[config.mk]
export PLATFORM = asap7
export DESIGN_NAME = usb_uart_bridge_flat
export DESIGN_NICKNAME = d
export VERILOG_FILES = /design/src/rtl/usb_uart_bridge_pkg.sv /design/src/rtl/usb_uart_bridge_if.sv /design/src/rtl/usb_uart_fifo.sv /design/src/rtl/usb_uart_bridge.sv /design/src/flat_wrapper.sv
export SDC_FILE = /design/constraint.sdc
export NUM_CORES = 1
export LEC_CHECK = 0
export ABC_CLOCK_PERIOD_IN_PS = 340
export BUFFER_PORTS_ARGS = -buffer_cell BUFx2_ASAP7_75t_R
export CORE_MARGIN = 2.5
export CORE_UTILIZATION = 60
export CORNER = TC
export DETAILED_ROUTE_END_ITERATION = 12
export GPL_ROUTABILITY_DRIVEN = 0
export GPL_TIMING_DRIVEN = 0
export HOLD_SLACK_MARGIN = 10.0
export PLACE_DENSITY = 0.79
export RECOVER_POWER = 100
export SLEW_MARGIN = 15
export SYNTH_ARGS = -nofsm -noshare
export SYNTH_HDL_FRONTEND = slang
export SYNTH_SLANG_ARGS = --single-unit
[constraint.sdc]
# times in ps, capacitances in fF
create_clock -name clk -period 340 [get_ports clk]
set_clock_uncertainty 5 [all_clocks]
set_input_delay 51 -clock clk [delete_from_list [all_inputs] [get_ports clk]]
set_output_delay 51 -clock clk [all_outputs]
set_load 0.5 [all_outputs]
[src/rtl/usb_uart_bridge_pkg.sv]
// Shared definitions for the USB-to-UART bridge: FSM state encodings used by
// both the host-to-serial and serial-to-host paths.
package usb_uart_bridge_pkg;

  localparam int BYTE_W = 8;

  typedef logic [1:0] uart_state_t;

  localparam logic [1:0] ST_IDLE  = 2'd0;
  localparam logic [1:0] ST_START = 2'd1;
  localparam logic [1:0] ST_DATA  = 2'd2;
  localparam logic [1:0] ST_STOP  = 2'd3;

endpackage

[src/rtl/usb_uart_bridge_if.sv]
// Byte-side handshake between the USB serial core (master) and the bridge (slave).
interface usb_uart_bridge_if;
  logic [7:0] usb_rx_data;
  logic       usb_rx_ready;
  logic       usb_rx_strobe;
  logic [7:0] usb_tx_data;
  logic       usb_tx_strobe;
  logic       usb_tx_ready;

  modport master (
    output usb_rx_data, usb_rx_ready, usb_tx_ready,
    input  usb_rx_strobe, usb_tx_data, usb_tx_strobe
  );

  modport slave (
    input  usb_rx_data, usb_rx_ready, usb_tx_ready,
    output usb_rx_strobe, usb_tx_data, usb_tx_strobe
  );
endinterface

[src/rtl/usb_uart_fifo.sv]
// Receive FIFO: power-of-two depth, extra pointer MSB distinguishes full from
// empty, head is read combinationally so a pop can happen in the same cycle.
module usb_uart_fifo #(
  parameter int WIDTH = 8,
  parameter int AW    = 4
) (
  input  logic             clk,
  input  logic             reset,
  input  logic             push,
  input  logic             pop,
  input  logic [WIDTH-1:0] din,
  output logic [WIDTH-1:0] dout,
  output logic             empty,
  output logic             full
);

  logic [WIDTH-1:0] r_mem [2**AW];
  logic [AW:0]      r_wr_ptr;
  logic [AW:0]      r_rd_ptr;
  logic             w_do_push;
  logic             w_do_pop;

  assign empty     = (r_wr_ptr == r_rd_ptr);
  assign full      = (r_wr_ptr[AW] != r_rd_ptr[AW]) &&
                     (r_wr_ptr[AW-1:0] == r_rd_ptr[AW-1:0]);
  // A push while full is dropped even if a pop happens in the same cycle.
  assign w_do_push = push && !full;
  assign w_do_pop  = pop && !empty;
  assign dout      = r_mem[r_rd_ptr[AW-1:0]];

  always_ff @(posedge clk) begin
    if (w_do_push) begin
      r_mem[r_wr_ptr[AW-1:0]] <= din;
    end
  end

  always_ff @(posedge clk) begin
    if (reset) begin
      r_wr_ptr <= '0;
      r_rd_ptr <= '0;
    end else begin
      if (w_do_push) r_wr_ptr <= r_wr_ptr + 1'b1;
      if (w_do_pop)  r_rd_ptr <= r_rd_ptr + 1'b1;
    end
  end

endmodule

[src/rtl/usb_uart_bridge.sv]
// Full-duplex bridge: host bytes are serialised 8N1 on serial_txd, bytes
// received on serial_rxd are buffered in a FIFO and handed to the USB core.
module usb_uart_bridge
  import usb_uart_bridge_pkg::*;
#(
  parameter int CLKS_PER_BIT = 417,
  parameter int FIFO_AW      = 4
) (
  input  logic               clk,
  input  logic               reset,
  usb_uart_bridge_if.slave   usb,
  output logic               serial_txd,
  input  logic               serial_rxd,
  output logic               rx_overrun,
  output logic               rx_frame_err
);

  localparam int             CW        = $clog2(CLKS_PER_BIT + 1);
  localparam logic [CW-1:0]  BIT_LAST  = CW'(CLKS_PER_BIT - 1);
  localparam logic [CW-1:0]  HALF_LAST = CW'(CLKS_PER_BIT / 2 - 1);

  // ---------------- host -> serial ----------------
  uart_state_t       r_tx_state;
  logic [CW-1:0]     r_tx_cnt;
  logic [2:0]        r_tx_bit;
  logic [7:0]        r_tx_shift;
  logic              r_txd;
  logic [1:0]        r_holdoff;
  logic              w_tx_bit_end;
  logic              w_take;

  assign w_tx_bit_end = (r_tx_cnt == BIT_LAST);
  // Taking the next byte on the last stop-bit cycle keeps back-to-back frames gapless.
  assign w_take = !reset && usb.usb_rx_ready && (r_holdoff == 2'd0) &&
                  ((r_tx_state == ST_IDLE) || ((r_tx_state == ST_STOP) && w_tx_bit_end));
  assign usb.usb_rx_strobe = w_take;
  assign serial_txd        = r_txd;

  always_ff @(posedge clk) begin
    if (reset) begin
      r_tx_state <= ST_IDLE;
      r_tx_cnt   <= '0;
      r_tx_bit   <= '0;
      r_tx_shift <= '0;
      r_txd      <= 1'b1;
      r_holdoff  <= '0;
    end else begin
      if (w_take)                 r_holdoff <= 2'd2;
      else if (r_holdoff != 2'd0) r_holdoff <= r_holdoff - 1'b1;

      if (w_take) begin
        r_tx_shift <= usb.usb_rx_data;
        r_tx_state <= ST_START;
        r_tx_cnt   <= '0;
        r_txd      <= 1'b0;
      end else begin
        case (r_tx_state)
          ST_IDLE: begin
            r_txd <= 1'b1;
          end
          ST_START: begin
            if (w_tx_bit_end) begin
              r_tx_cnt   <= '0;
              r_tx_bit   <= '0;
              r_txd      <= r_tx_shift[0];
              r_tx_shift <= r_tx_shift >> 1;
              r_tx_state <= ST_DATA;
            end else begin
              r_tx_cnt <= r_tx_cnt + 1'b1;
            end
          end
          ST_DATA: begin
            if (w_tx_bit_end) begin
              r_tx_cnt <= '0;
              if (r_tx_bit == 3'd7) begin
                r_txd      <= 1'b1;
                r_tx_state <= ST_STOP;
              end else begin
                r_txd      <= r_tx_shift[0];
                r_tx_shift <= r_tx_shift >> 1;
                r_tx_bit   <= r_tx_bit + 1'b1;
              end
            end else begin
              r_tx_cnt <= r_tx_cnt + 1'b1;
            end
          end
          ST_STOP: begin
            if (w_tx_bit_end) begin
              r_tx_cnt   <= '0;
              r_tx_state <= ST_IDLE;
            end else begin
              r_tx_cnt <= r_tx_cnt + 1'b1;
            end
          end
          default: r_tx_state <= ST_IDLE;
        endcase
      end
    end
  end

  // ---------------- serial -> host ----------------
  logic              r_sync1;
  logic              r_sync2;
  uart_state_t       r_rx_state;
  logic [CW-1:0]     r_rx_cnt;
  logic [2:0]        r_rx_bit;
  logic [7:0]        r_rx_shift;
  logic              r_rx_bad;
  logic              r_push;
  logic              r_frame_err;
  logic              w_rxd;
  logic              w_rx_bit_end;
  logic              w_empty;
  logic              w_full;

  assign w_rxd        = r_sync2;
  assign w_rx_bit_end = (r_rx_cnt == BIT_LAST);

  always_ff @(posedge clk) begin
    if (reset) begin
      r_sync1     <= 1'b1;
      r_sync2     <= 1'b1;
      r_rx_state  <= ST_IDLE;
      r_rx_cnt    <= '0;
      r_rx_bit    <= '0;
      r_rx_shift  <= '0;
      r_rx_bad    <= 1'b0;
      r_push      <= 1'b0;
      r_frame_err <= 1'b0;
    end else begin
      r_sync1     <= serial_rxd;
      r_sync2     <= r_sync1;
      r_push      <= 1'b0;
      r_frame_err <= 1'b0;
      case (r_rx_state)
        ST_IDLE: begin
          r_rx_cnt <= '0;
          r_rx_bad <= 1'b0;
          if (!w_rxd) r_rx_state <= ST_START;
        end
        ST_START: begin
          if (r_rx_cnt == HALF_LAST) begin
            r_rx_cnt   <= '0;
            r_rx_bit   <= '0;
            r_rx_state <= w_rxd ? ST_IDLE : ST_DATA;
          end else begin
            r_rx_cnt <= r_rx_cnt + 1'b1;
          end
        end
        ST_DATA: begin
          if (w_rx_bit_end) begin
            r_rx_cnt   <= '0;
            r_rx_shift <= {w_rxd, r_rx_shift[7:1]};
            r_rx_bit   <= r_rx_bit + 1'b1;
            if (r_rx_bit == 3'd7) r_rx_state <= ST_STOP;
          end else begin
            r_rx_cnt <= r_rx_cnt + 1'b1;
          end
        end
        ST_STOP: begin
          // After a bad stop bit, hold here until the line returns high.
          if (r_rx_bad) begin
            if (w_rxd) begin
              r_rx_bad   <= 1'b0;
              r_rx_state <= ST_IDLE;
            end
          end else if (w_rx_bit_end) begin
            r_rx_cnt <= '0;
            if (w_rxd) begin
              r_push     <= 1'b1;
              r_rx_state <= ST_IDLE;
            end else begin
              r_frame_err <= 1'b1;
              r_rx_bad    <= 1'b1;
            end
          end else begin
            r_rx_cnt <= r_rx_cnt + 1'b1;
          end
        end
        default: r_rx_state <= ST_IDLE;
      endcase
    end
  end

  usb_uart_fifo #(
    .WIDTH (BYTE_W),
    .AW    (FIFO_AW)
  ) u_fifo (
    .clk   (clk),
    .reset (reset),
    .push  (r_push),
    .pop   (usb.usb_tx_strobe),
    .din   (r_rx_shift),
    .dout  (usb.usb_tx_data),
    .empty (w_empty),
    .full  (w_full)
  );

  assign usb.usb_tx_strobe = !reset && !w_empty && usb.usb_tx_ready;
  assign rx_overrun        = r_push && w_full;
  assign rx_frame_err      = r_frame_err;

endmodule

[src/flat_wrapper.sv]
// flat-port wrapper written by rule: the top's interface ports become plain ports
module usb_uart_bridge_flat import usb_uart_bridge_pkg::*;
#(
  parameter int CLKS_PER_BIT = 417,
  parameter int FIFO_AW      = 4
)
  (clk, reset, serial_txd, serial_rxd, rx_overrun, rx_frame_err, usb_usb_rx_data, usb_usb_rx_ready, usb_usb_tx_ready, usb_usb_rx_strobe, usb_usb_tx_data, usb_usb_tx_strobe);
  usb_uart_bridge_if usb_i ();
  input  logic clk;
  input  logic reset;
  output logic serial_txd;
  input  logic serial_rxd;
  output logic rx_overrun;
  output logic rx_frame_err;
  input wire logic [$bits(usb_i.usb_rx_data)-1:0] usb_usb_rx_data;
  input wire logic [$bits(usb_i.usb_rx_ready)-1:0] usb_usb_rx_ready;
  input wire logic [$bits(usb_i.usb_tx_ready)-1:0] usb_usb_tx_ready;
  output wire logic [$bits(usb_i.usb_rx_strobe)-1:0] usb_usb_rx_strobe;
  output wire logic [$bits(usb_i.usb_tx_data)-1:0] usb_usb_tx_data;
  output wire logic [$bits(usb_i.usb_tx_strobe)-1:0] usb_usb_tx_strobe;
  assign usb_i.usb_rx_data = usb_usb_rx_data;
  assign usb_i.usb_rx_ready = usb_usb_rx_ready;
  assign usb_i.usb_tx_ready = usb_usb_tx_ready;
  assign usb_usb_rx_strobe = usb_i.usb_rx_strobe;
  assign usb_usb_tx_data = usb_i.usb_tx_data;
  assign usb_usb_tx_strobe = usb_i.usb_tx_strobe;
  usb_uart_bridge #(.CLKS_PER_BIT(CLKS_PER_BIT), .FIFO_AW(FIFO_AW)) u_core (.clk(clk), .reset(reset), .usb(usb_i), .serial_txd(serial_txd), .serial_rxd(serial_rxd), .rx_overrun(rx_overrun), .rx_frame_err(rx_frame_err));
endmodule
[asap7_excerpts/config.mk]
# Some lines of asap7/config.mk
# A value set with ?= is a default, which the design's own settings replace.
export DONT_USE_CELLS          = *x1p*_ASAP7* *xp*_ASAP7*
export DONT_USE_CELLS          += SDF* ICG*
export MIN_ROUTING_LAYER       ?= M2
export MIN_CLK_ROUTING_LAYER   ?= M4
export MAX_ROUTING_LAYER       ?= M7
[asap7_excerpts/tech.lef]
# Some lines of asap7/lef/asap7_tech_1x_201209.lef
LAYER M1
  TYPE ROUTING ;
  DIRECTION VERTICAL ;
  PITCH 0.036 ;
  WIDTH 0.018 ;
END M1
LAYER M2
  TYPE ROUTING ;
  DIRECTION HORIZONTAL ;
  WIDTH 0.018 ;
  PITCH 0.045 0.036 ;
END M2
LAYER M3
  TYPE ROUTING ;
  DIRECTION VERTICAL ;
  PITCH 0.036 ;
  WIDTH 0.018 ;
END M3
LAYER M4
  TYPE ROUTING ;
  DIRECTION HORIZONTAL ;
  PITCH 0.048 ;
  WIDTH 0.024 ;
END M4
LAYER M5
  TYPE ROUTING ;
  DIRECTION VERTICAL ;
  PITCH 0.048 ;
  WIDTH 0.024 ;
END M5
LAYER M6
  TYPE ROUTING ;
  DIRECTION HORIZONTAL ;
  PITCH 0.064 ;
  WIDTH 0.032 ;
END M6
LAYER M7
  TYPE ROUTING ;
  DIRECTION VERTICAL ;
  PITCH 0.064 ;
  WIDTH 0.032 ;
  TYPE ROUTING ;
  DIRECTION VERTICAL ;
END M7
# Some lines of asap7/lef/asap7sc7p5t_28_R_1x_220121a.lef
SITE asap7sc7p5t
  CLASS CORE ;
  SIZE 0.054 BY 0.270 ;
END asap7sc7p5t
[asap7_excerpts/setRC.tcl]
# Some lines of asap7/setRC.tcl
# Resistance in kohm and capacitance in fF, per um of wire. Final timing uses extracted values instead.
set_layer_rc -layer M2 -resistance 4.62311E-02 -capacitance 1.84542E-01
set_layer_rc -layer M3 -resistance 3.63251E-02 -capacitance 1.53955E-01
set_layer_rc -layer M4 -resistance 2.03083E-02 -capacitance 1.89434E-01
set_layer_rc -layer M5 -resistance 1.93005E-02 -capacitance 1.71593E-01
set_layer_rc -layer M6 -resistance 1.18619E-02 -capacitance 1.76146E-01
set_layer_rc -layer M7 -resistance 1.25311E-02 -capacitance 1.47030E-01
set_wire_rc -signal -resistance 3.23151E-02 -capacitance 1.73323E-01
set_wire_rc -clock -resistance 5.13971E-02 -capacitance 1.44549E-01
[asap7_excerpts/cells.lib]
/* Excerpt of the cell library that the flow read, with its values unchanged. It holds, for a
   selection of cell families, the type with the most instances after synthesis of the first run.
   Some cells of the worst setup path after synthesis of the first run are included. Some of that
   path's arcs have their delay table, in full. Where several tables fit an arc's edges, the slowest
   sets its delay; tables that set no delay on this path are left out. All files have the units and
   conditions of the first. Everything else is left out. */
/* asap7/lib/NLDM/asap7sc7p5t_AO_RVT_TT_nldm_211120.lib.gz */
library (asap7sc7p5t_AO_RVT_TT_nldm_211120) {
  delay_model : table_lookup;
  capacitive_load_unit (1,ff);
  leakage_power_unit : "1pW";
  time_unit : "1ps";
  voltage_unit : "1V";
  input_threshold_pct_fall : 50;
  input_threshold_pct_rise : 50;
  nom_temperature : 25;
  nom_voltage : 0.7;
  output_threshold_pct_fall : 50;
  output_threshold_pct_rise : 50;
  slew_lower_threshold_pct_fall : 10;
  slew_lower_threshold_pct_rise : 10;
  slew_upper_threshold_pct_fall : 90;
  slew_upper_threshold_pct_rise : 90;
  operating_conditions (PVT_0P7V_25C) {
    process : 1;
    temperature : 25;
    voltage : 0.7;
  }
  lu_table_template (delay_template_7x7_x1) {
    variable_1 : input_net_transition;
    variable_2 : total_output_net_capacitance;
  }
  cell (AO21x1_ASAP7_75t_R) {
    area : 0.08748;
    pin (Y) {
      direction : output;
      function : "(A1 * A2) + (B)";
      max_capacitance : 46.08;
      timing () {
        related_pin : "B";
        timing_sense : positive_unate;
        timing_type : combinational;
        when : "(!A1 * A2)";
        cell_fall (delay_template_7x7_x1) {
          index_1 ("5, 10, 20, 40, 80, 160, 320");
          index_2 ("0.72, 1.44, 2.88, 5.76, 11.52, 23.04, 46.08");
          values ( \
            "20.81, 23.8612, 29.1279, 38.7999, 57.5879, 94.9455, 169.559", \
            "22.0584, 25.1099, 30.3734, 40.0511, 58.8442, 96.2096, 170.819", \
            "24.6174, 27.6486, 32.9208, 42.6057, 61.4042, 98.7667, 173.379", \
            "28.9417, 32.0751, 37.433, 47.1668, 65.987, 103.329, 177.942", \
            "35.149, 38.4277, 43.9538, 53.8348, 72.8262, 110.203, 184.794", \
            "44.1108, 47.6239, 53.3742, 63.4855, 82.4563, 120.003, 194.66", \
            "57.3373, 61.3034, 67.5283, 77.9373, 96.9572, 134.506, 209.271" \
          );
        }
      }
    }
    pin (A1) {
      direction : input;
      capacitance : 0.556025;
      rise_capacitance : 0.556025;
      fall_capacitance : 0.547479;
    }
    pin (A2) {
      direction : input;
      capacitance : 0.57002;
      rise_capacitance : 0.57002;
      fall_capacitance : 0.56961;
    }
    pin (B) {
      direction : input;
      capacitance : 0.570737;
      rise_capacitance : 0.56451;
      fall_capacitance : 0.570737;
    }
  }
  cell (AOI21x1_ASAP7_75t_R) {
    area : 0.11664;
    leakage_power () {
      value : 126.959;
    }
    pin (Y) {
      direction : output;
      function : "(!A1 * !B) + (!A2 * !B)";
      max_capacitance : 23.04;
    }
    pin (A1) {
      direction : input;
      capacitance : 1.11252;
      rise_capacitance : 1.09883;
      fall_capacitance : 1.11252;
    }
    pin (A2) {
      direction : input;
      capacitance : 0.963289;
      rise_capacitance : 0.963289;
      fall_capacitance : 0.962465;
    }
    pin (B) {
      direction : input;
      capacitance : 1.13437;
      rise_capacitance : 1.13437;
      fall_capacitance : 1.1324;
    }
  }
}
/* asap7/lib/NLDM/asap7sc7p5t_INVBUF_RVT_TT_nldm_220122.lib.gz */
library (asap7sc7p5t_INVBUF_RVT_TT_nldm_211120) {
  cell (INVx1_ASAP7_75t_R) {
    area : 0.04374;
    leakage_power () {
      value : 51.1588;
    }
    pin (Y) {
      direction : output;
      function : "!A";
      max_capacitance : 46.08;
    }
    pin (A) {
      direction : input;
      capacitance : 0.619928;
      rise_capacitance : 0.619928;
      fall_capacitance : 0.619647;
    }
  }
}
/* asap7/lib/NLDM/asap7sc7p5t_SEQ_RVT_TT_nldm_220123.lib */
library (asap7sc7p5t_SEQ_RVT_TT_nldm_220123) {
  lu_table_template (delay_template_7x7) {
    variable_1 : input_net_transition;
    variable_2 : total_output_net_capacitance;
  }
  cell (DFFHQNx1_ASAP7_75t_R) {
    area : 0.2916;
    leakage_power () {
      value : 229.737;
    }
    pin (QN) {
      direction : output;
      function : "IQN";
      max_capacitance : 46.08;
      timing () {
        related_pin : "CLK";
        timing_sense : non_unate;
        timing_type : rising_edge;
        cell_fall (delay_template_7x7) {
          index_1 ("5, 10, 20, 40, 80, 160, 320");
          index_2 ("0.72, 1.44, 2.88, 5.76, 11.52, 23.04, 46.08");
          values ( \
            "45.3965, 50.6291, 58.9449, 71.3712, 92.0028, 130.155, 205.035", \
            "47.1353, 52.3665, 60.6831, 73.1098, 93.7363, 131.906, 206.78", \
            "50.4067, 55.6394, 63.9543, 76.3841, 97.0178, 135.181, 210.049", \
            "56.0443, 61.2689, 69.5821, 82.014, 102.663, 140.816, 215.688", \
            "63.7522, 69.0054, 77.3232, 89.7627, 110.403, 148.556, 223.446", \
            "74.2208, 79.4393, 87.7537, 100.194, 120.85, 159.017, 233.905", \
            "88.24, 93.4425, 101.744, 114.199, 134.848, 173.039, 247.907" \
          );
        }
      }
    }
    pin (CLK) {
      direction : input;
      capacitance : 0.474736;
      rise_capacitance : 0.474467;
      fall_capacitance : 0.474736;
    }
    pin (D) {
      direction : input;
      capacitance : 0.558822;
      rise_capacitance : 0.558822;
      fall_capacitance : 0.555706;
    }
    ff (IQN,IQNN) {
      clocked_on : "CLK";
      next_state : "!D";
    }
  }
}
/* asap7/lib/NLDM/asap7sc7p5t_SIMPLE_RVT_TT_nldm_211120.lib.gz */
library (asap7sc7p5t_SIMPLE_RVT_TT_nldm_211120) {
  lu_table_template (delay_template_7x7_x1) {
    variable_1 : input_net_transition;
    variable_2 : total_output_net_capacitance;
  }
  cell (AND2x2_ASAP7_75t_R) {
    area : 0.08748;
    leakage_power () {
      value : 149.786;
    }
    pin (Y) {
      direction : output;
      function : "(A * B)";
      max_capacitance : 92.16;
    }
    pin (A) {
      direction : input;
      capacitance : 0.483326;
      rise_capacitance : 0.483326;
      fall_capacitance : 0.470103;
    }
    pin (B) {
      direction : input;
      capacitance : 0.526322;
      rise_capacitance : 0.526025;
      fall_capacitance : 0.526322;
    }
  }
  cell (AND3x1_ASAP7_75t_R) {
    area : 0.08748;
    pin (Y) {
      direction : output;
      function : "(A * B * C)";
      max_capacitance : 46.08;
      timing () {
        related_pin : "C";
        timing_sense : positive_unate;
        timing_type : combinational;
        cell_fall (delay_template_7x7_x1) {
          index_1 ("5, 10, 20, 40, 80, 160, 320");
          index_2 ("0.72, 1.44, 2.88, 5.76, 11.52, 23.04, 46.08");
          values ( \
            "15.2217, 17.9227, 22.8361, 32.3047, 51.0386, 88.4037, 163.031", \
            "17.0598, 19.7513, 24.6789, 34.1354, 52.8242, 90.1979, 164.866", \
            "20.4921, 23.1757, 28.1149, 37.596, 56.3429, 93.7186, 168.351", \
            "25.9776, 28.7748, 33.8401, 43.3522, 62.1222, 99.5001, 174.129", \
            "33.5416, 36.483, 41.5734, 51.1135, 69.9449, 107.366, 182.001", \
            "43.6568, 46.8735, 52.1871, 61.8455, 80.6515, 118.115, 192.813", \
            "57.1916, 60.8755, 66.6782, 76.5294, 95.3139, 132.64, 207.373" \
          );
        }
      }
    }
    pin (A) {
      direction : input;
      capacitance : 0.589755;
      rise_capacitance : 0.589102;
      fall_capacitance : 0.589755;
    }
    pin (B) {
      direction : input;
      capacitance : 0.553015;
      rise_capacitance : 0.553015;
      fall_capacitance : 0.541101;
    }
    pin (C) {
      direction : input;
      capacitance : 0.55229;
      rise_capacitance : 0.55229;
      fall_capacitance : 0.539277;
    }
  }
  cell (NAND2x1_ASAP7_75t_R) {
    area : 0.08748;
    leakage_power () {
      value : 91.2355;
    }
    pin (Y) {
      direction : output;
      function : "(!A) + (!B)";
      max_capacitance : 46.08;
    }
    pin (A) {
      direction : input;
      capacitance : 0.990183;
      rise_capacitance : 0.990183;
      fall_capacitance : 0.953971;
    }
    pin (B) {
      direction : input;
      capacitance : 0.990331;
      rise_capacitance : 0.988843;
      fall_capacitance : 0.990331;
    }
  }
}
# After elaboration in Yosys (flattened, before gate mapping)
# Memories as Yosys holds them, arrays and structs flattened. A register that Yosys moved wholly into a read port is not among the register bits.
# Index checks and enable logic that the tools add are counted.
word_totals:
  ram_bits: 128
  out_inout_bits: 13
  register_bits: 62
  mem_count: 1
mem_list:
  columns: ["memory", "words", "width", "read_ports", "rd_clocked_by_memory_dff", "write_ports", "line", "rtl"]
  rows:
  - ["u_core.u_fifo.r_mem", 16, 8, 1, 1, 1, "usb_uart_fifo.sv:17", "logic [WIDTH-1:0] r_mem [2**AW];"]
classes:
  bitwise: 3
  eq_ne: 30
  n_reduce_logical: 38
  mux: 48
  addsub: 7
ops:
  columns: ["cell", "count"]
  rows:
  - ["$mux W9", 4]
  - ["$pmux W9 S4", 1]
  - ["$mux W8", 4]
  - ["$mux W2", 14]
  - ["$reduce_and A5 Y1", 4]
  - ["$add A9 B1 Y9 const B", 2]
  - ["$eq A9 B9 Y1 const B", 2]
  - ["$pmux W8 S2", 1]
  - ["$mux W3", 5]
  - ["$ne A2 B1 Y1 const B", 7]
  - ["$ne A3 B2 Y1 const B", 4]
  - ["$pmux W3 S2", 2]
  - ["$mux W1", 11]
  - ["$add A5 B1 Y5 const B", 2]
  - ["$logic_and A1 B1 Y1", 10]
  - ["$reduce_bool A2 Y1", 5]
  - ["$eq A9 B8 Y1 const B", 1]
  - ["$eq A2 B2 Y1 const B", 4]
  - ["$mux W4", 2]
  - ["$pmux W2 S4", 1]
  - ["$reduce_bool A4 Y1", 2]
  - ["$add A3 B1 Y3 const B", 2]
  - ["$eq A3 B3 Y1 const B", 2]
  - ["$logic_not A2 Y1", 3]
  - ["other kinds (21)", 31]

# Depth between registers and ports, before layout
# Gate-level depths: netlist of the first run.
depth:
  ltp_word: 7
  mapped_depth: 9
  mapped_depth_nobuf: 5

# Hierarchy
# From an unflattened synthesis of the first run, not the netlist that was laid out.
hier_totals:
  hier_cells: 1139
  hier_area_um2: 138.597
modules_own_cells:
  columns: ["mod", "area_each_um2", "cells_per_inst", "n_inst"]
  rows:
  - ["usb_uart_fifo", 100.442, 843, 1]
  - ["usb_uart_bridge", 38.156, 296, 1]

# Worst setup path after synthesis of the first run
# Ideal clock, no wire load.
synth_timing:
  path_kind: "register -> output"
  start: "reg with a tool-made name"
  end: "out usb_usb_tx_data[7]"
  slack_ps: 38.9
  t_arrival_ps: 245.1
  path_stages_with_launch: 8
  path_buffers: 3
  path_cell_list: "DFFHQNx1 > BUFx2 > BUFx2 > BUFx2 > OA211x2 > OR3x1 > AND3x1 > AO21x1"
synth_rtl:
  columns: ["element", "line", "rtl"]
  rows:
  - ["to (decl)", "flat_wrapper.sv:19", "output wire logic [$bits(usb_i.usb_tx_data)-1:0] usb_usb_tx_data;"]

# The excerpt's cells in the synthesized netlist of the first run
synth_cell_usage:
  columns: ["cell_type", "count", "area_um2"]
  rows:
  - ["DFFHQNx1", 194, 56.570]
  - ["INVx1", 111, 4.855]
  - ["AOI21x1", 108, 12.597]
  - ["NAND2x1", 105, 9.185]
  - ["AND2x2", 98, 8.573]
  - ["AND3x1", 62, 5.424]
  - ["AO21x1", 29, 2.537]
  - ["other types (29)", 388, 43.667]
  - ["total", 1095, 143.409]

# Cell delays on the worst setup path before layout of the first run
# Ideal clock, no wire load.
synth_path_start:
  path_kind: "register -> output"
  launch_clock_arrival_ps: 0.0
synth_path_arcs:
  columns: ["cell_type", "pins", "edge_in_out", "input_slew_ps", "fanout", "load_cap_fF", "cell_delay_ps", "out_arrival_ps"]
  rows:
  - ["DFFHQNx1", "CLK->QN", "rise->fall", 0.0, 1, 0.53, 42.3, 42.3]
  - ["BUFx2", "A->Y", "fall->fall", 17.1, 9, 4.89, 29.4, 71.7]
  - ["BUFx2", "A->Y", "fall->fall", 20.9, 10, 8.99, 37.8, 109.6]
  - ["BUFx2", "A->Y", "fall->fall", 34.3, 10, 5.17, 35.7, 145.3]
  - ["OA211x2", "A2->Y", "fall->fall", 22.2, 1, 0.55, 34.1, 179.4]
  - ["OR3x1", "B->Y", "fall->fall", 12.5, 1, 0.54, 28.3, 207.6]
  - ["AND3x1", "C->Y", "fall->fall", 11.2, 1, 0.57, 16.9, 224.5]
  - ["AO21x1", "B->Y", "fall->fall", 7.5, 1, 0.50, 20.5, 245.1]
synth_path_end:
  t_arrival_ps: 245.1
  t_required_ps: 284.0
  slack_ps: 38.9

==> impl_metrics.ini, run 1 <==
[outcome]
status = finished, violations left
violations = setup timing

[cells_and_area]
layout.nets = 1194
mostFrequentLayoutCells = 194 x DFFHQNx1, 108 x AOI21x1, 107 x INVx1, 107 x NAND2x1, 98 x BUFx2
fin_area_um2 = 159
layoutNonFillerInstCount = 1306
drive_above_1_share_pct = 39.4
antenna_cells = 0
final_common_cell = DFFHQNx1
num-fill-cells = 1184
area_delta_synth_final_pct = 11.2

[synth]
ys_warn_count = 1
synthArstFlopShare_pct = 0
synthCells = 1095
synth_flop_cell = DFFHQNx1
synthAdderAreaFrac_pct = 0
synth_compound_area_share_pct = 24.0
synthXorXnorAreaFrac_pct = 1.81
synth_area_leaders = DFFHQNx1 39%, AOI21x1 8.8%, NAND2x1 6.4%
yosysUniqueCellTypes = 36
synth_top_cell_by_area = DFFHQNx1
ys_ff_latch = 194
syn-num-nets = 1108
avgSynthCellArea_um2 = 0.131
yosysTopAreaCellShare_pct = 39.4
seq_area_frac_synth_pct = 39.4
netlist_area_um2 = 143
synth_comb_area_leader = simple AND/OR/NAND/NOR gates
synthSimpleGateAreaFrac_pct = 26.0

[worst_hold_path]
whs_path_depth = 4
min_path_type = in2reg
min_from = serial_rxd

[power]
pwr-share-comb_pct = 2.7
seqPwrFrac_pct = 51.3
ir_drop_mv = 5.20
cellLeakagePower_nw = 180
p_switching_uw = 286
clkPwrFrac_pct = 46.0
power_density_nw_per_um2 = 8300
switching_share_pct = 21.6
p_int_mw = 1.04

[cts]
clk_latency_ps = 89
numClockSinks = 194
cts-root-buf = BUFx4
cts_tree = done
htree_levels = 4
cts_buffer_depth = 2
clk_pin_slew_ps = 19
cts_buffers = 17

[setup_path]
cp-end-kind = output pin
worstRegToRegCells = 10
arrival_ps = 347
critPathLaunchType = flip-flop
slowest_delay_ps = 55
crit_chain = BUFx6f > BUFx3 > NAND2x1 > OA211x2 > OR3x1 > AND3x1 > AO21x1 > BUFx2
crit_buf_inv = 3
cpMaxStageDelayCell = DFFHQNx1
crit_family = buffers and inverters
crit_type = reg2out
path_depth = 8
critPathMaxFanout = 10
cp_data_required_time_ps = 284
reg2reg_from = u_core.u_fifo.r_wr_ptr[4]

[timing]
rsz0062_at_grt = yes
fmaxAchievable_mhz = 2480
worstMarginPinSlew_ps = 111
hold_viol_final = 0
relSlewSlack_pct = 65.2
maxSlewViolCount = 0
fin_crit_ps = 403
fin_setup_tns_ps = -1071
final-setup-viol-count = 94
fin_crit_sh_pct = 119
fin_ws_ps = -63.2

[drt]
m3WireLength_um = 1500
m4WireLength_um = 285
wl_m2_um = 1110
num_vias = 9847
drt_iter0_drc = 298
routed_wl_um = 2940
firstDrtPassIters = 4
ant_nets = 0
drc = 0
viasPerCell = 7.54
post_drt_wl_per_cell_um = 2.25
highest_layer = M5

[die]
coreArea_um2 = 233
ios = 26
die-width_um = 20.5
num_rows = 56
die_y_um = 20.5
initial_core_util_pct = 61.6
die_area_um2 = 419

[global_routing]
grt_max_degree = 18
grt_usage_pct = 8.52
grt_overflow = 0
grt_pass1_wl_um = 4570
grt_pass1_vias = 8875

[placement]
io_buffers = 25
dpl.cell_count = 1232
dp_hpwl_um = 2080
placed_cell_area_um2 = 148

[run]
cap_viol_max_count = 0
==> synth_stat cells (10+ instances only) <==
| master | count |
|---|---|
| OA211x2 | 72 |
| INVx1 | 111 |
| AO21x1 | 29 |
| AND2x2 | 98 |
| AOI21x1 | 108 |
| OR2x2 | 17 |
| BUFx2 | 66 |
| OR4x1 | 12 |
| OAI21x1 | 18 |
| OA21x2 | 48 |
| BUFx3 | 10 |
| AND3x1 | 62 |
| NAND2x1 | 105 |
| DFFHQNx1 | 194 |
| OR3x1 | 44 |
==> routing by layer <==
metal	vias to the layer above	track usage [%]
M7	-	0
M6	0	0
M5	0	1.58
M4	46	2.15
M3	520	17.9
M2	5413	19.5
M1	3868	-
==> per-stage QoR <==
| step | util, % | hold WS (ps) | power (mW) | setup WS (ps) |
|---|---|---|---|---|
| final | 68.5 | 15.3 | 1.32 | -63.2 |
| after detailed placement | 63.8 | 41.7 | 0.734 | -15.0 |
| after CTS | 69.0 | 12.5 | 1.33 | -60.8 |
| after floorplan | - | 40.7 | 0.728 | 38.9 |
| after global placement | 63.8 | 41.2 | 0.734 | -13.9 |
| after global routing | 68.5 | 10.6 | 1.35 | -71.3 |
==> kinds of logic (layout without fill, tap and decap cells) <==
group / Yosys count / count (layout)
AND/OR/NAND/NOR: 389 / 390
AO/OA/AOI/OAI: 298 / 298
buffers and inverters: 198 / 296
flip-flops: 194 / 194
XOR/XNOR: 16 / 16
==> worst paths after layout <==
check | end | slack [ps]
hold reg to reg | u_core.r_sync2 | 38
setup reg to reg | u_core.u_fifo.r_mem[13][6] | -23
setup / recovery | usb_usb_tx_data[3] | -63
hold / removal | u_core.r_sync1 | 15
==> power groups by stage <==
stage,clock (mW),sequential (mW),combinational [mW]
global placement,0,0.705,0.0292
global route,0.630,0.678,0.0374
detailed placement,0,0.705,0.0293
floorplan,0,0.705,0.0234
CTS,0.612,0.680,0.0353
finish,0.609,0.679,0.0357
==> state kept, by name, indices dropped and copies added (netlist names), named ones only <==
register,flops
u_core.r_sync2,1
u_core.rx_frame_err,1
u_core.r_tx_shift,8
u_core.r_tx_cnt,9
u_core.r_sync1,1
u_core.r_rx_shift,8
u_core.r_rx_cnt,9
u_core.r_rx_state,2
u_core.r_rx_bit,3
u_core.r_tx_bit,3
u_core.r_rx_bad,1
u_core.u_fifo.r_rd_ptr,5
u_core.u_fifo.r_wr_ptr,5
u_core.r_push,1
u_core.r_tx_state,2
u_core.u_fifo.r_mem,128
u_core.serial_txd,1
u_core.r_holdoff,2
==> final cells by class <==
class / count / area (um^2) / area share [%]
buffer: 81 / 7.52 / 4.72
clock buffer: 23 / 5.26 / 3.30
clock inverter: 9 / 1.31 / 0.823
inverter: 111 / 4.91 / 3.08
multi-input combinational: 704 / 74.8 / 46.9
sequential: 194 / 56.6 / 35.5
tap: 112 / 3.27 / 2.05
timing repair buffer: 72 / 5.86 / 3.68
==> worst min-delay path, cell delays in order <==
cell   delay (ps)
BUFx2          16
BUFx2          18
BUFx2          17
OR2x2          21
==> timing repair <==
| action | 4_1_cts | 5_1_grt |
|---|---|---|
| setup endpoints to repair | 11 | 110 |
| setup buffers | 25 | 8 |
| gates resized for setup | 60 | 10 |
| pin swaps | 10 | 8 |
| gates cloned | 0 | 2 |
| hold endpoints to repair | 12 | 0 |
| hold buffers | 14 | 0 |
Power figures use the tool's default switching activity.
==> run 2, diff against run 1 <==
--- a/config.mk
+++ b/config.mk
@@ -14,7 +14,7 @@
 export GPL_ROUTABILITY_DRIVEN = 0
 export GPL_TIMING_DRIVEN = 0
 export HOLD_SLACK_MARGIN = 10.0
-export PLACE_DENSITY = 0.79
+export PLACE_DENSITY = 0.89
 export RECOVER_POWER = 100
 export SLEW_MARGIN = 15
 export SYNTH_ARGS = -nofsm -noshare
==> run 2 against run 1 <==
Against the previous run: the run still ends with setup timing unresolved; sequential power barely moved; fmax down 2.6%; non-clock buffer count up 9; worst hold slack improved by 1.0 ps; routed wire length rose by 6.1%; final area increased by 3.1%; first-iteration DRC count is 2.7% higher; flip-flop and latch count is the same; critical endpoint is now usb_usb_tx_data[2].
==> impl_metrics.ini, run 2 (synthesis gave the netlist of run 1 again) <==
[global_routing]
grt_pass1_vias = 9284
grt_pass1_wl_um = 4670
grt_overflow = 0
grt_max_degree = 19
grt_usage_pct = 8.60

[die]
ios = 26
die-width_um = 20.5
die_area_um2 = 419
num_rows = 56
die_y_um = 20.5
coreArea_um2 = 233
initial_core_util_pct = 61.6

[drt]
viasPerCell = 7.77
firstDrtPassIters = 6
num_vias = 10231
post_drt_wl_per_cell_um = 2.37
routed_wl_um = 3120
ant_nets = 0
drt_iter0_drc = 306
drc = 0

[cts]
htree_levels = 4
numClockSinks = 194
cts_tree = done
cts_buffers = 17
cts-root-buf = BUFx4
cts_buffer_depth = 2
clk_latency_ps = 90
clk_pin_slew_ps = 19

[timing]
relSlewSlack_pct = 57.8
fin_hold_ws_ps = 16.3
fmaxAchievable_mhz = 2420
rsz0062_at_grt = yes
final-setup-viol-count = 115
fin_ws_ps = -73.8
worstMarginPinSlew_ps = 135
maxSlewViolCount = 0
fin_setup_tns_ps = -2263
fin_crit_sh_pct = 122
fin_crit_ps = 414
hold_viol_final = 0

[setup_path]
cp-end-kind = output pin
cp_data_required_time_ps = 284
crit_type = reg2out
reg2reg_from = u_core.u_fifo.r_rd_ptr[4]
critPathMaxFanout = 10
critPathLaunchType = flip-flop
arrival_ps = 358

[outcome]
status = finished, violations left
violations = setup timing

[cells_and_area]
num-fill-cells = 961
largest_register_ffs = 128
regArea_um2 = 56.6
utilization_pct = 70.7
fin_area_um2 = 164
mostFrequentLayoutCells = 194 x DFFHQNx1, 108 x INVx1, 108 x AOI21x1
layout.nets = 1205
multi_input_area_um2 = 77.5
antenna_cells = 0
drive_above_1_share_pct = 40.2
area_delta_synth_final_pct = 14.7
final_common_cell = DFFHQNx1

[worst_hold_path]
min_path_type = in2reg
min_from = serial_rxd

[placement]
dp_hpwl_um = 2080
io_buffers = 25
placed_cell_area_um2 = 148

[power]
cellLeakagePower_nw = 193
power_density_nw_per_um2 = 7750
ir_drop_mv = 3.74

[run]
cap_viol_max_count = 0
## run 2: changes by cell type in the layout (fill, tap and decap cells not counted), sizes merged
cell | before | now
NAND2 | 112 | 113
INV | 118 | 117
BUF | 176 | 184
CKINVDC | 2 | 4
AND5 | 13 | 14
## run 2: metrics by stage
step / power, mW / worst slack, ps / instances
after floorplan: 0.728 / 38.9 / 1095
after global placement: 0.734 / -12.6 / 1232
after detailed placement: 0.734 / -15.1 / 1232
after CTS: 1.27 / -69.9 / 1302
after global routing: 1.29 / -81.6 / 1317
final: 1.27 / -73.8 / 1317
## run 2: where the power goes
| part | switching [mW] | total (mW) | internal, mW |
|---|---|---|---|
| clock | 0.281 | 0.562 | 0.281 |
| combinational | 0.0181 | 0.0341 | 0.0159 |
| sequential | 0.00208 | 0.679 | 0.677 |
## run 2: per-layer routing
layer / vias up / global-route usage (%) / wire, um
M1: 3895 / - / -
M2: 5557 / 18.3 / 1020
M3: 692 / 18.6 / 1620
M4: 87 / 2.31 / 383
M5: 0 / 2.24 / 88
M6: 0 / 0 / 0
M7: - / 0 / 0
## run 2: repair_timing
item	CTS	global route
setup endpoints to repair	11	119
setup buffers	25	15
pin swaps	11	18
gates resized for setup	59	65
hold buffers	14	0
cloned	2	6
endpoints found under the hold margin	12	0
## run 2: final timing paths
check | end | slack [ps] | depth (start not counted)
max | usb_usb_tx_data[2] | -74 | 8
min | u_core.r_sync1 | 16 | 4
max reg2reg | u_core.u_fifo.r_mem[0][3] | -25 | 9
min reg2reg | u_core.r_sync2 | 42 | 1
## run 2: final cells by class
class,instances,area share [%]
plain buffers,78,4.94
clock buffers,22,2.60
clock inverters,10,1.26
inverters,111,2.98
multi-input cells,706,47.1
flip-flops and latches,194,34.4
well taps,112,1.99
repair buffers,84,4.72
## run 2: worst max-delay path, stage by stage (launching register included)
cell	delay (ps)
DFFHQNx1	66
BUFx6f	30
BUFx12f	21
BUFx12f	19
OA211x2	35
OR3x1	35
OA21x2	20
AO21x1	21
BUFx3	18
